**src/rtl/imem_loader_ctrl.sv**
```systemverilog
// imem_loader_ctrl: boot loader that packs a byte stream into 32-bit words, writes them
// into the instruction memory, then hands the memory read port to the CPU fetch path.
module imem_loader_ctrl #(
  parameter int DEPTH  = 64,
  parameter int ADDR_W = 6
) (
  input  logic              clk,
  input  logic              rst_n,
  input  logic              start,
  input  logic [ADDR_W:0]   len,
  input  logic [7:0]        in_data,
  input  logic              in_valid,
  output logic              in_ready,
  input  logic [ADDR_W-1:0] pc_addr,
  output logic [31:0]       inst,
  output logic              cpu_stall,
  output logic              busy,
  output logic              done,
  output logic              err,
  output logic [ADDR_W-1:0] mem_addr,
  output logic [31:0]       mem_wd,
  output logic              mem_memwrite,
  output logic              mem_memread,
  input  logic [31:0]       mem_rd
);
  typedef enum logic [1:0] {IDLE, LOAD, WRITE, DONE} state_t;
  state_t            state_q, state_d;
  logic              loaded_q, loaded_d;
  logic              err_q, err_d;
  logic [ADDR_W:0]   word_cnt_q, word_cnt_d;
  logic [ADDR_W:0]   len_q, len_d;
  logic [1:0]        byte_cnt_q, byte_cnt_d;
  logic [31:0]       shreg_q, shreg_d;
  logic              len_ok, last_word, idle;
  always_comb begin
    state_d    = state_q;
    loaded_d   = loaded_q;
    err_d      = 1'b0;
    word_cnt_d = word_cnt_q;
    len_d      = len_q;
    byte_cnt_d = byte_cnt_q;
    shreg_d    = shreg_q;
    len_ok     = (len != '0) && (len <= (ADDR_W+1)'(DEPTH));
    last_word  = word_cnt_q == len_q - (ADDR_W+1)'(1);
    case (state_q)
      IDLE: if (start) begin
        if (len_ok) begin
          state_d    = LOAD;
          len_d      = len;
          word_cnt_d = '0;
          byte_cnt_d = '0;
        end else begin
          err_d = 1'b1;
        end
      end
      LOAD: if (in_valid) begin
        shreg_d    = {shreg_q[23:0], in_data};
        byte_cnt_d = byte_cnt_q + 2'd1;
        state_d    = (byte_cnt_q == 2'd3) ? WRITE : LOAD;
      end
      WRITE: begin
        state_d    = last_word ? DONE : LOAD;
        word_cnt_d = last_word ? word_cnt_q : word_cnt_q + (ADDR_W+1)'(1);
        byte_cnt_d = '0;
      end
      default: begin
        loaded_d = 1'b1;
        state_d  = IDLE;
      end
    endcase
  end
  always_ff @(posedge clk or negedge rst_n) begin
    if (!rst_n) begin
      state_q    <= IDLE;
      loaded_q   <= 1'b0;
      err_q      <= 1'b0;
      word_cnt_q <= '0;
      len_q      <= '0;
      byte_cnt_q <= '0;
      shreg_q    <= '0;
    end else begin
      state_q    <= state_d;
      loaded_q   <= loaded_d;
      err_q      <= err_d;
      word_cnt_q <= word_cnt_d;
      len_q      <= len_d;
      byte_cnt_q <= byte_cnt_d;
      shreg_q    <= shreg_d;
    end
  end
  // Outputs decode the registered state only, so they are glitch-free w.r.t. inputs
  // except the CPU read path, which must stay combinational for same-cycle fetch.
  assign idle         = state_q == IDLE;
  assign in_ready     = state_q == LOAD;
  assign busy         = !idle;
  assign done         = state_q == DONE;
  assign err          = err_q;
  assign cpu_stall    = busy | ~loaded_q;
  assign mem_memwrite = state_q == WRITE;
  assign mem_memread  = idle;
  assign mem_addr     = idle ? pc_addr : word_cnt_q[ADDR_W-1:0];
  assign mem_wd       = shreg_q;
  assign inst         = (idle && loaded_q) ? mem_rd : 32'd0;
endmodule
```
**config.mk**
```make
export PLATFORM = asap7
export DESIGN_NAME = imem_loader_ctrl
export DESIGN_NICKNAME = d
export VERILOG_FILES = /design/src/rtl/imem_loader_ctrl.sv
export SDC_FILE = /design/constraint.sdc
export NUM_CORES = 1
export LEC_CHECK = 0
export BUFFER_PORTS_ARGS = -buffer_cell BUFx2_ASAP7_75t_R
export CELL_PAD_IN_SITES_DETAIL_PLACEMENT = 1
export CELL_PAD_IN_SITES_GLOBAL_PLACEMENT = 2
export CORE_ASPECT_RATIO = 0.9
export CORE_MARGIN = 0.75
export CORE_UTILIZATION = 34
export CORNER = BC
export DETAILED_ROUTE_END_ITERATION = 6
export GPL_ROUTABILITY_DRIVEN = 0
export GPL_TIMING_DRIVEN = 1
export HOLD_SLACK_MARGIN = 6.0
export PLACE_DENSITY = 0.91
export SETUP_SLACK_MARGIN = 15.0
export SYNTH_ARGS = -nofsm -noshare
export SYNTH_HDL_FRONTEND = slang
export SYNTH_SLANG_ARGS = --single-unit
```
**constraint.sdc**
```tcl
# times in ps, capacitances in fF
create_clock -name clk -period 542 [get_ports clk]
set_input_delay 81.3 -clock clk [delete_from_list [all_inputs] [get_ports clk]]
set_output_delay 81.3 -clock clk [all_outputs]
set_load 1 [all_outputs]
```
---- Word-level counts from Yosys, hierarchy flattened ----
Index checks and enable logic that the tools add are counted.
word-level totals
  bits in writable memories ............... 0
  word-level logic and storage cells ...... 54
  bits in registers ....................... 52
  memories kept ........................... 0
  output and inout port bits .............. 77
  input bits .............................. 57
  bits in read-only memories .............. 0
  bits in latches ......................... 0
cells by class
  equality and inequality tests ........... 9
  reduce and logical (&&, ||, !) cells .... 13
  $add $sub $neg .......................... 3
  shift operators ......................... 0
  magnitude comparators ................... 1
  multipliers ............................. 0
  multiplexer cells ....................... 19
  bitwise operators ....................... 2
  div/mod/pow operators ................... 0
operators with widths
  cell                                                                   count
  32-bit two-way mux                                                     1
  7-bit two-way mux                                                      3
  2-bit two-way mux                                                      8
  7-bit case mux with 2 select lines                                     1
  2-bit case mux with 3 select lines                                     2
  2-bit != test, second input constant                                   4
  4-bit AND reduction                                                    2
  7-bit by 1-bit adder with 7-bit output, second input constant          1
  7-bit equality test                                                    1
  7-bit <= comparator, second input constant                             1
  7-bit nonzero test                                                     1
  7-bit by 1-bit subtractor with 7-bit output, second input constant     1
  2-bit equality test, second input constant                             3
  6-bit two-way mux                                                      1
  3-bit AND reduction                                                    2
  1-bit two-way mux                                                      3
  3-bit nonzero test                                                     1
  3-bit OR reduction                                                     1
  2-bit by 1-bit adder with 2-bit output, second input constant          1
  2-bit by 1-bit equality test with 1-bit output, second input constant  1
  1-bit logical AND                                                      2
  2-bit logical NOT                                                      1
  2-bit AND reduction                                                    1
  2-bit nonzero test                                                     1
  3 further kinds                                                        3

---- Depth between registers and ports, before layout ----
Gate-level depths: netlist (run 1).
  depth in word-level cells ............... 5
  depth in mapped cells ................... 7
  gate-level depth less buffers ........... 5

---- Worst setup path before layout (run 1) ----
No wires, ideal clock.
  kind .................................... register to output
  start ................................... reg state_q[1]
  end ..................................... out inst[22]
  cell stages (with the launch flop) ...... 5
  data arrival time ....................... 143.1 ps
  required time ........................... 460.7 ps
  path slack .............................. 317.6 ps
  path buffers ............................ 1
  cell sequence ........................... DFFASRHQNx1 > NAND2x2 > NOR2x1 > BUFx2 > AND2x2
between the ends
  word-level cells in the longest chain between the ends .. 3
RTL lines
  what                    RTL line  RTL
  start, declared         27        state_t state_q, state_d;
  start signal, assigned  82        state_q <= state_d;
  2-bit logical NOT       93        assign idle = state_q == IDLE;
  1-bit logical AND       103       assign inst = (idle && loaded_q) ? mem_rd : 32'd0;
  32-bit two-way mux      103
  end, declared           15        output logic [31:0] inst,
No other way between the ends.

---- Worst setup path in the final report (run 1) ----
  start ................................... reg state_q[0]
  end ..................................... out inst[20]
The elaborated chain is that of the path after synthesis.

==> results.md, run 1 <==
* Switching Fraction at 37.7%
* Post-Synthesis Cells at 327
* Main synth FF type: DFFASRHQNx1
* Largest net degree at the start of global routing at 61
* Clock latency on the worst-skew pair at about 44 ps
* Combinational Power Share at 50.9%
* Count leader, synth: DFFASRHQNx1
* Worst ir drop on vdd at 2220 µV
* Num CTS Buffers at 5
* Final slew viol count at 0
* DRT M2 WL at 420 µm
* Critical path fanouts, max at 33
* CTS root buf: BUFx4
* Drt drc at 0
* Antenna viol nets, final at 0
* M4 Wirelength at 122 µm
* Share of layout cells above drive strength 1 at between 40% and 50%
* Overall global routing resource usage at 7.35%
* RSZ-0062 raised after global routing: no
* Register clock-pin slew on the reported worst setup and hold paths at 22 ps
* Synth top area share at 44.2%
* Pwr/cell area at 12800 nW/µm²
* Top-level I/O count at 134
* Starting DRT DRC Count at 75
* CTS H-Tree Depth at 2
* Drt pass-1 iters at 3
* Lkg Pwr at 0.0303 µW
* Final setup TNS at 0 ps
* Area Overhead vs Synth at 29.7%
* Largest area contributor in the netlist: DFFASRHQNx1
* Clk network pwr share at about 10%
* Rel. slew slack at 36.7%
* P_int at about 460 µW
* Ant. Diodes at 0
* Arrival @ worst endpoint at 306 ps
* Count of cell types in the netlist at 33
* Yosys reg bits at 52
* Finished Layout Cells at about 580
* Die span in x at between 10 and 15 µm
* NetSw at approximately 280 µW
* Post-synth design cell area at 44.6 µm²
* WL final at 1010 µm
* Clock tree buffer depth at 2
* Max Fclk at approximately 2600 MHz
* Worst Hold Class: flop to flop
* CTS Hold Bufs at 0
* Grt ovf at 0
* Final total power at 739 µW
* Final Util at 45.6%
* First-pass GRT wire length at 1590 µm
* DR WL/cell at 1.75 µm
* Ys async rst share at 100%
* Die Y-Extent at between 10 and 15 µm
* CTS resizes at 0
* Part of the power in registers at 38.8%
* Hpwl dp at 803 µm
* Starting Density at 35.1%
* Vias at ~3400
* Layout net count at 555
* PortBufs at 133
* Fin. Hold Viols at 0
* Warnings, synthesis at 1
* Top cells by area, synth: DFFASRHQNx1 (44%), AND2x2 (9.0%), OA21x2 (7.1%)
* Period utilization at 71.4%
* CP Launch Type: flop
* Total core area at 127 µm²
* Full die area at roughly 170 µm²
* Worst Max-Slew Pin Slew at about 200 ps
* Critical Path End Type: output pin
* Clock sinks at 52
* CTS tree: built
* Hold path depth at 1
* Via density at between 5 and 6
* Worst r2r path cells at 4
* Syn avg cell area at 0.136 µm²
* Final min period at roughly 390 ps
* Sequential area share after synthesis at 44.2%
* Worst Skew at 2.99 ps
* Site Rows at 39
* DR top layer: M5
* Post-CTS Repair Setup Buffers at 0
* Crit Path Class: flop to output pin
* Most instantiated cells after synthesis: DFFASRHQNx1 (52), AND2x2 (46), INVx1 (46)
* Outcome: finished clean
* # Max-Cap Violations at 0
* Final setup vio count at 0
* Worst EP required at 461 ps
* Vias in the first global route at approximately 3300
* Cell total after placement at 569
* M3 Wirelength at approximately 440 µm
## flip-flops by register name, indices dropped and copies added (netlist names)
name and flops:
mem_wd 32, len_q 7, word_cnt_q 7, byte_cnt_q 2, state_q 2, err 1, loaded_q 1
## worst paths after layout
| check | from | slack (ps) | endpoint |
|---|---|---|---|
| min reg2reg | loaded_q$_DFFE_PN0N_ | 39 | loaded_q$_DFFE_PN0N_ |
| max in group asynchronous | rst_n | 444 | word_cnt_q[2]$_DFFE_PN0P_ |
| min in group asynchronous | rst_n | 67 | mem_wd[3]$_DFFE_PN0P_ |
| min | loaded_q$_DFFE_PN0N_ | 39 | loaded_q$_DFFE_PN0N_ |
| max | state_q[0]$_DFFE_PN0P_ | 155 | inst[20] |
| max reg2reg | state_q[0]$_DFFE_PN0P_ | 263 | mem_wd[6]$_DFFE_PN0P_ |
## cell families after synthesis
logic type | Yosys count | share of synthesized area, %
and+or+nand+nor | 123 | 25.5
xor gates and xnor gates | 9 | 3.30
other | 1 | 0.0982
AOI/OAI and AO/OA | 73 | 18.0
buffers and inverters | 69 | 8.90
DFF | 52 | 44.2
## cell usage in the layout, fill, tap and decap left out, types with 8 or more instances in the layout
| master | Yosys | layout |
|---|---|---|
| AND2x2 | 46 | 46 |
| AND3x1 | 16 | 15 |
| AO21x1 | 16 | 16 |
| BUFx2 | 15 | 134 |
| DFFASRHQNx1 | 52 | 52 |
| INVx1 | 46 | 46 |
| NAND2x1 | 33 | 33 |
| OA21x2 | 31 | 31 |
| OAI21x1 | 14 | 14 |
| OR3x1 | 8 | 8 |
| TIEHIx1 | 1 | 52 |
## area by class of cell
cell class,instances,area (µm²)
tie cells,52,2.27
inverters,49,2.20
repair buffers,133,9.70
multi-input cells,205,20.8
clock buffers,6,0.583
well taps,78,2.27
flip-flops and latches,52,19.7
clock inverters,2,0.190
fillers,889,69.0
## per-stage QoR
stage,area (µm²),setup WS (ps),hold WS (ps)
finish,57.8,155,38.6
global route,57.8,142,39.7
CTS,57.8,157,38.9
detailed placement,57.0,209,38.7
global placement,57.0,216,38.9
floorplan,46.8,318,37.4
## worst max-delay path, cell delays in order, from the launching register on
cell and delay [ps]:
DFFASRHQNx1 94, NAND2x2 43, NOR2x1 67, AND2x2 34, BUFx2 15
## metal layers
metal,up-vias,track usage [%]
M7,-,0
M6,0,0
M5,0,2.06
M4,43,2.76
M3,194,13.9
M2,1801,17.4
M1,1342,-
## power groups by stage
stage / combinational [µW] / sequential, µW / clock (µW)
floorplan: 293 / 273 / 0
global placement: 375 / 291 / 0
detailed placement: 379 / 292 / 0
CTS: 380 / 288 / 77.8
global route: 398 / 292 / 81.5
finish: 376 / 287 / 76.1
Power figures use the tool's default switching activity.
==> inputs of run 2 (changes only) <==
--- a/config.mk
+++ b/config.mk
@@ -10,13 +10,13 @@
 export CELL_PAD_IN_SITES_GLOBAL_PLACEMENT = 2
 export CORE_ASPECT_RATIO = 0.9
 export CORE_MARGIN = 0.75
-export CORE_UTILIZATION = 34
+export CORE_UTILIZATION = 31
 export CORNER = BC
 export DETAILED_ROUTE_END_ITERATION = 6
 export GPL_ROUTABILITY_DRIVEN = 0
 export GPL_TIMING_DRIVEN = 1
 export HOLD_SLACK_MARGIN = 6.0
-export PLACE_DENSITY = 0.91
+export PLACE_DENSITY = 0.85
 export SETUP_SLACK_MARGIN = 15.0
 export SYNTH_ARGS = -nofsm -noshare
 export SYNTH_HDL_FRONTEND = slang
==> constraint.sdc (replaced) <==
# times in ps, capacitances in fF
create_clock -name clk -period 370 [get_ports clk]
set_input_delay 55.5 -clock clk [delete_from_list [all_inputs] [get_ports clk]]
set_output_delay 55.5 -clock clk [all_outputs]
set_load 1 [all_outputs]
==> run 2 against run 1 <==
- design area grew 1.1%
- largest cell class unchanged
- critical path type unchanged
- die area up 8.5%
- total power grew 49%
- core utilization is 3.6 points lower
- clock power up 71%
- routed wire length rose by 4.5%
- non-clock buffer count up 3
- count of clock-buffer cells in the layout stayed put
==> results.md, run 2 (synthesized netlist as in run 1, its figures left out) <==
* Starting Density at 32.0% (was 35.1%)
* Arrival @ worst endpoint at 262 ps (was 306 ps)
* Site Rows at 41 (was 39)
* Vias at 3405 (was 3380)
* DR WL/cell at 1.81 µm (was 1.75 µm)
* Drt drc at 0 (unchanged)
* Max Fclk at roughly 3100 MHz
* Most frequent cells in the layout: BUFx2 (133), DFFASRHQNx1 (52), TIEHIx1 (52), INVx1 (46), AND2x2 (46) (was BUFx2 (134), DFFASRHQNx1 (52), TIEHIx1 (52), INVx1 (46), AND2x2 (46))
* Worst Max-Slew Pin Slew at 180 ps (was 203 ps)
* Worst Skew at 3.15 ps (was 2.99 ps)
* Final setup vio count at 0 (unchanged)
* Overall global routing resource usage at 7.20% (was 7.35%)
* CTS tree: built (unchanged)
* Finished Layout Cells at 584 (was 577)
* Final slew viol count at 0 (unchanged)
* Worst Hold Class: input port to flop (was flop to flop)
* Hpwl dp at 839 µm (was 803 µm)
* Lkg Pwr at 0.0309 µW (was 0.0303 µW)
* Total core area at 139 µm² (was 127 µm²)
* Ant. Diodes at 0 (unchanged)
* # Max-Cap Violations at 0 (unchanged)
* CTS root buf: BUFx4 (unchanged)
* Filler instances at 935 (was 889)
* Crit Path Class: flop to output pin (unchanged)
* Via density at 5.83 (was 5.86)
* Antenna viol nets, final at 0 (unchanged)
* Critical Path End Type: output pin (unchanged)
* Share of layout cells above drive strength 1 at 49.2% (was 48.9%)
* RSZ-0062 raised after global routing: no (unchanged)
* CTS Hold Bufs at 0 (unchanged)
* Rel. slew slack at 43.9% (was 36.7%)
* Register clock-pin slew on the reported worst setup and hold paths at 23 ps (was 22 ps)
* FF/Latch Area at 19.7 µm² (unchanged)
* Clock sinks at 52 (unchanged)
* Final min period at 318 ps
* Largest register FFs at 32 (unchanged)
* CTS H-Tree Depth at 2 (unchanged)
* Critical path fanouts, max at 33 (unchanged)
* Multi-input logic area at 20.8 µm² (unchanged)
* Area Overhead vs Synth at 31.1% (was 29.7%)
* Largest net degree at the start of global routing at 57 (was 61)
* Clock tree buffer depth at 2 (unchanged)
* Die Y-Extent at 12.9 µm (was 12.4 µm)
* Worst ir drop on vdd at 4840 µV (was 2220 µV)
* Grt ovf at 0 (unchanged)
* WL final at 1060 µm (was 1010 µm)
* Top-level I/O count at 134 (unchanged)
* CP Launch Type: flop (unchanged)
* Period utilization at 85.9%
* PortBufs at 133 (unchanged)
* Layout net count at 558 (was 555)
* Starting DRT DRC Count at 129 (was 75)
* Die span in x at 14.1 µm (was 13.6 µm)
* Clock latency on the worst-skew pair at 45 ps (was 44 ps)
* Outcome: finished clean (unchanged)
* Worst EP required at 315 ps (was 461 ps)
* First-pass GRT wire length at 1680 µm (was 1590 µm)
* Cell total after placement at 576 (was 569)
* Post-CTS Repair Setup Buffers at 0 (unchanged)
* Full die area at 182 µm² (was 168 µm²)
* CTS resizes at 0 (unchanged)
* Drt pass-1 iters at 2 (was 3)
* Commonest non-fill, non-tap cell in the layout: BUFx2 (unchanged)
* Num CTS Buffers at 5 (unchanged)
* Pwr/cell area at 18800 nW/µm² (was 12800 nW/µm²)
* Vias in the first global route at 3374 (was 3270)
* Fin. Hold Viols at 0 (unchanged)
* Final setup TNS at 0 ps (unchanged)
[run 2: critical path, cell delays in order, from the launching register on]
cell and delay (ps):
DFFASRHQNx1 42, BUFx3 28, NAND2x2 26, NOR2x1 62, AND2x2 35, BUFx2 14
[run 2: layout make-up]
cell class,instances,area share [%]
Sequential cell,52,33.8
Inverter,49,3.77
Tap cell,82,4.09
Clock inverter,2,0.350
Clock buffer,6,1.27
Timing Repair Buffer,136,17.2
Multi-Input combinational cell,205,35.7
Tie cell,52,3.90
[run 2: worst paths after layout]
kind	start	end	slack, ps	cells after the start
min in group asynchronous	rst_n	word_cnt_q[1]$_DFFE_PN0P_	39	1
max in group asynchronous	rst_n	mem_wd[13]$_DFFE_PN0P_	293	1
setup reg to reg	len_q[2]$_DFFE_PN0P_	word_cnt_q[4]$_DFFE_PN0P_	134	5
hold / removal	start	err$_DFF_PN0_	20	2
hold reg to reg	loaded_q$_DFFE_PN0N_	loaded_q$_DFFE_PN0N_	40	1
setup / recovery	state_q[0]$_DFFE_PN0P_	inst[12]	52	5
[run 2: through the flow]
| stage | setup slack [ps] | utilization [%] | total power, µW | hold slack [ps] | cell area, µm² |
|---|---|---|---|---|---|
| floorplan | 162 | - | 829 | 37.4 | 46.8 |
| global placement | 112 | 41.2 | 979 | 39.3 | 57.4 |
| detailed placement | 105 | 41.2 | 985 | 40.1 | 57.4 |
| CTS | 53.3 | 41.9 | 1110 | 18.9 | 58.4 |
| global route | 38.3 | 41.9 | 1150 | 18.4 | 58.4 |
| finish | 52.3 | 41.9 | 1100 | 20.0 | 58.4 |
[run 2: report_power, final]
part	switching, µW	total, µW	internal (µW)
clock	74.7	130	55.6
sequential	75.4	404	328
combinational	264	567	303
[run 2: layer usage]
metal,vias up,wire (µm),GRT usage (%)
M4,50,128,2.80
M6,0,0,0
M7,-,0,0
M2,1818,428,16.6
M3,187,457,13.8
M1,1350,-,-
M5,0,40,2.20
==> inputs of run 3 (changes only) <==
--- a/config.mk
+++ b/config.mk
@@ -5,6 +5,7 @@
 export SDC_FILE = /design/constraint.sdc
 export NUM_CORES = 1
 export LEC_CHECK = 0
+export ABC_AREA = 1
 export BUFFER_PORTS_ARGS = -buffer_cell BUFx2_ASAP7_75t_R
 export CELL_PAD_IN_SITES_DETAIL_PLACEMENT = 1
 export CELL_PAD_IN_SITES_GLOBAL_PLACEMENT = 2
==> run 3 against run 2 <==
- critical path depth down 1
- register-to-register slack worse by 37 ps
- maximum frequency up 1.0%
==> results.md, run 3 <==
* Outcome: finished clean (unchanged)
* Top cells by area, synth: DFFASRHQNx1 (41%), NOR2x1 (12%), AND3x1 (9.8%) (was DFFASRHQNx1 (44%), AND2x2 (9.0%), OA21x2 (7.1%))
* WL final at 1140 µm (was 1060 µm)
* Switching Fraction at 45.0% (was 37.6%)
* Sequential area share after synthesis at 41.0% (was 44.2%)
* Vias at 3676 (was 3405)
* Final total power at 1450 µW (was 1100 µW)
* Finished Layout Cells at 640 (was 584)
* M2 Track Usage GR at 17.2% (was 16.6%)
* Post-Synthesis Cells at 383 (was 327)
* Top-level I/O count at 134 (unchanged)
* Buf+Inv Stages, Crit Path at 2 (unchanged)
* Hold path depth at 2 (unchanged)
* Hold_sp: start (unchanged)
* Commonest non-fill, non-tap cell in the layout: BUFx2 (unchanged)
* Most Used Layer, Global Route: M2 (unchanged)
* Die span in x at 14.6 µm (was 14.1 µm)
* Register clock-pin slew on the reported worst setup and hold paths at 22 ps (was 23 ps)
* Flop-to-flop setup slack at 97 ps (was 134 ps)
* Critical path fanouts, max at 37 (was 33)
* Yosys reg bits at 52 (unchanged)
* Largest register FFs at 32 (unchanged)
* Ys async rst share at 100% (unchanged)
* Ant. Diodes at 0 (unchanged)
* Full die area at 195 µm² (was 182 µm²)
* M4 Wirelength at 138 µm (was 128 µm)
* Main synth FF type: DFFASRHQNx1 (unchanged)
* Worst Max-Slew Pin Slew at 205 ps (was 180 ps)
* Post-CTS Repair Setup Buffers at 0 (unchanged)
* Clock latency on the worst-skew pair at 45 ps (about the same)
* Arrival @ worst endpoint at 259 ps (was 262 ps)
* Worst ir drop on vdd at 4580 µV (was 4840 µV)
* Max Fclk at 3180 MHz (was 3150 MHz)
* Count of cell types in the netlist at 25 (was 33)
* Antenna viol nets, final at 0 (unchanged)
* Starting DRT DRC Count at 113 (was 129)
* Drt pass-1 iters at 3 (was 2)
* CTS tree: built (unchanged)
* Die Y-Extent at 13.3 µm (was 12.9 µm)
* CP Cell Sequence: AND2x2, INVx1, AO21x1, BUFx2 (was BUFx3, NAND2x2, NOR2x1, AND2x2, BUFx2)
* Critical Path End Type: output pin (unchanged)
* Critical path's slowest cell: DFFASRHQNx1 (was NOR2x1)
* First-pass GRT wire length at 1840 µm (was 1680 µm)
* Syn avg cell area at 0.125 µm² (was 0.136 µm²)
* Slowest stage delay, CP at 75 ps (was 62 ps)
* Period utilization at 85.0% (was 85.9%)
* # Max-Cap Violations at 0 (unchanged)
* CTS resizes at 0 (unchanged)
* Via density at 5.74 (was 5.83)
* PortBufs at 133 (unchanged)
* Fin. Hold Viols at 0 (unchanged)
* Vias in the first global route at 3640 (was 3374)
* DRT M2 WL at 459 µm (was 428 µm)
* Final min period at 314 ps (was 318 ps)
* Final setup vio count at 0 (unchanged)
* Overall global routing resource usage at 7.25% (was 7.20%)
* Grt ovf at 0 (unchanged)
* Post-synth design cell area at 48.0 µm² (was 44.6 µm²)
* Num CTS Buffers at 5 (unchanged)
* Worst Skew at 3.52 ps (was 3.15 ps)
* Worst Hold Class: input port to flop (unchanged)
* Rel. slew slack at 35.8% (was 43.9%)
* Total core area at 152 µm² (was 139 µm²)
* M4 GRT Util at 2.78% (was 2.80%)
* CTS H-Tree Depth at 2 (unchanged)
* Worst r2r src: state_q[1]$_DFFE_PN0P_ (was len_q[2]$_DFFE_PN0P_)
* Drt drc at 0 (unchanged)
* NetSw at 653 µW (was 414 µW)
* Clock tree buffer depth at 2 (unchanged)
* Lkg Pwr at 0.0293 µW (was 0.0309 µW)
* Most instantiated cells after synthesis: NOR2x1 (67), INVx1 (65), AND3x1 (54) (was DFFASRHQNx1 (52), AND2x2 (46), INVx1 (46))
* Synth top area share at 41.0% (was 44.2%)
* Hold Path End: err$_DFF_PN0_ (unchanged)
* RSZ-0062 raised after global routing: no (unchanged)
* Share of layout cells above drive strength 1 at 28.5% (was 49.2%)
* M3 Track Usage GR at 13.9% (was 13.8%)
* Most frequent cells in the layout: BUFx2 (133), NOR2x1 (67), INVx1 (65), AND3x1 (54) (was BUFx2 (133), DFFASRHQNx1 (52), TIEHIx1 (52), INVx1 (46), AND2x2 (46))
* DR WL/cell at 1.78 µm (was 1.81 µm)
* Hpwl dp at 919 µm (was 839 µm)
* Worst r2r path cells at 5 (unchanged)
* M3 Wirelength at 508 µm (was 457 µm)
* Crit Path Class: flop to output pin (unchanged)
* Clock sinks at 52 (unchanged)
* Area Overhead vs Synth at 28.4% (was 31.1%)
* Warnings, synthesis at 1 (unchanged)
* Layout net count at 610 (was 558)
* Final setup TNS at 0 ps (unchanged)
* Cell total after placement at 632 (was 576)
* Largest area contributor in the netlist: DFFASRHQNx1 (unchanged)
* Reg-to-Reg End: len_q[1]$_DFFE_PN0P_ (was word_cnt_q[4]$_DFFE_PN0P_)
* P_int at 797 µW (was 687 µW)
* Starting Density at 31.7% (was 32.0%)
* CTS root buf: BUFx4 (unchanged)
* Clk network pwr share at 8.9% (was 11.8%)
* Crit path max-delay family: flip-flops (was simple AND/OR/NAND/NOR gates)
* CP Launch Type: flop (unchanged)
* Part of the power in registers at 31.4% (was 36.7%)
* Combinational Power Share at 59.7% (was 51.5%)
* Site Rows at 43 (was 41)
* Pwr/cell area at 23500 nW/µm² (was 18800 nW/µm²)
* CTS Hold Bufs at 0 (unchanged)
* Worst EP required at 315 ps (about the same)
* Largest net degree at the start of global routing at 53 (was 57)
* Count leader, synth: NOR2x1 (was DFFASRHQNx1)
* Final slew viol count at 0 (unchanged)
[run 3: changes by cell type after synthesis, moves of 3 or more]
cell and delta:
AND2x2 -44, AND3x1 +38, AO21x1 +33, AO221x2 -5
AOI21x1 +14, INVx1 +19, NAND2x1 -12, NAND3x1 +4
NOR2x1 +65, OA21x2 -28, OR2x2 -4, OR3x1 -7
OR4x1 -3, XNOR2x2 -3
[run 3: per-stage QoR]
stage | hold slack [ps] | cell area [µm²] | setup slack [ps] | util, %
floorplan | 38.6 | 50.3 | 157 | -
global placement | 48.9 | 60.7 | 103 | 40.0
detailed placement | 49.1 | 60.7 | 94.8 | 40.0
CTS | 19.1 | 61.6 | 50.1 | 40.6
global route | 18.3 | 61.6 | 39.6 | 40.6
finish | 20.0 | 61.6 | 55.6 | 40.6
[run 3: cells by family (layout without fill, tap and decap cells)]
family | after synthesis | in the layout | synth area share [%]
DFF | 52 | 52 | 41.0
other | 1 | 52 | 0.0911
buffers and inverters | 87 | 207 | 9.78
AOI/OAI and AO/OA | 79 | 79 | 16.2
and+or+nand+nor | 159 | 159 | 31.3
xor gates and xnor gates | 5 | 5 | 1.67
[run 3: power groups by stage]
stage	clock network (µW)	logic, µW	registers, µW
6_report	129	865	455
5_1_grt	139	920	463
4_1_cts	134	876	456
3_5_place_dp	0	875	461
3_3_place_gp	0	863	459
2_1_floorplan	0	723	415
[run 3: worst max-delay path by stage]
stage | startpoint | endpoint | slack, ps | depth (start not counted)
6_report | state_q[1]$_DFFE_PN0P_ | mem_addr[0] | 56 | 4
5_1_grt | state_q[1]$_DFFE_PN0P_ | mem_addr[1] | 40 | 4
4_1_cts | state_q[1]$_DFFE_PN0P_ | mem_addr[2] | 50 | 4
3_5_place_dp | state_q[1]$_DFFE_PN0P_ | len_q[1]$_DFFE_PN0P_ | 95 | 5
3_3_place_gp | state_q[1]$_DFFE_PN0P_ | len_q[5]$_DFFE_PN0P_ | 103 | 5
2_1_floorplan | len_q[2]$_DFFE_PN0P_ | word_cnt_q[0]$_DFFE_PN0P_ | 157 | 10
[run 3: worst reg2reg max path: stages (launching register included)]
cell         delay, ps
DFFASRHQNx1         75
AND2x2              57
INVx1               46
NOR2x1              53
NOR2x1              18
AO21x1              14
[run 3: final cells by class]
cell class	instances	area (µm²)
tie	52	2.27
inverter	65	2.84
timing repair buffer	134	9.78
clock inverter	2	0.204
clock buffer	6	0.744
fill	1055	90.1
sequential	52	19.7
multi-input combinational	243	23.6
tap	86	2.51
[run 3: per-layer routing]
layer / vias to the layer above / share of wire [%]
M3: 199 / 45
M1: 1493 / -
M2: 1938 / 40
M5: 0 / 2.8
M6: 0 / 0
M7: - / 0
M4: 46 / 12
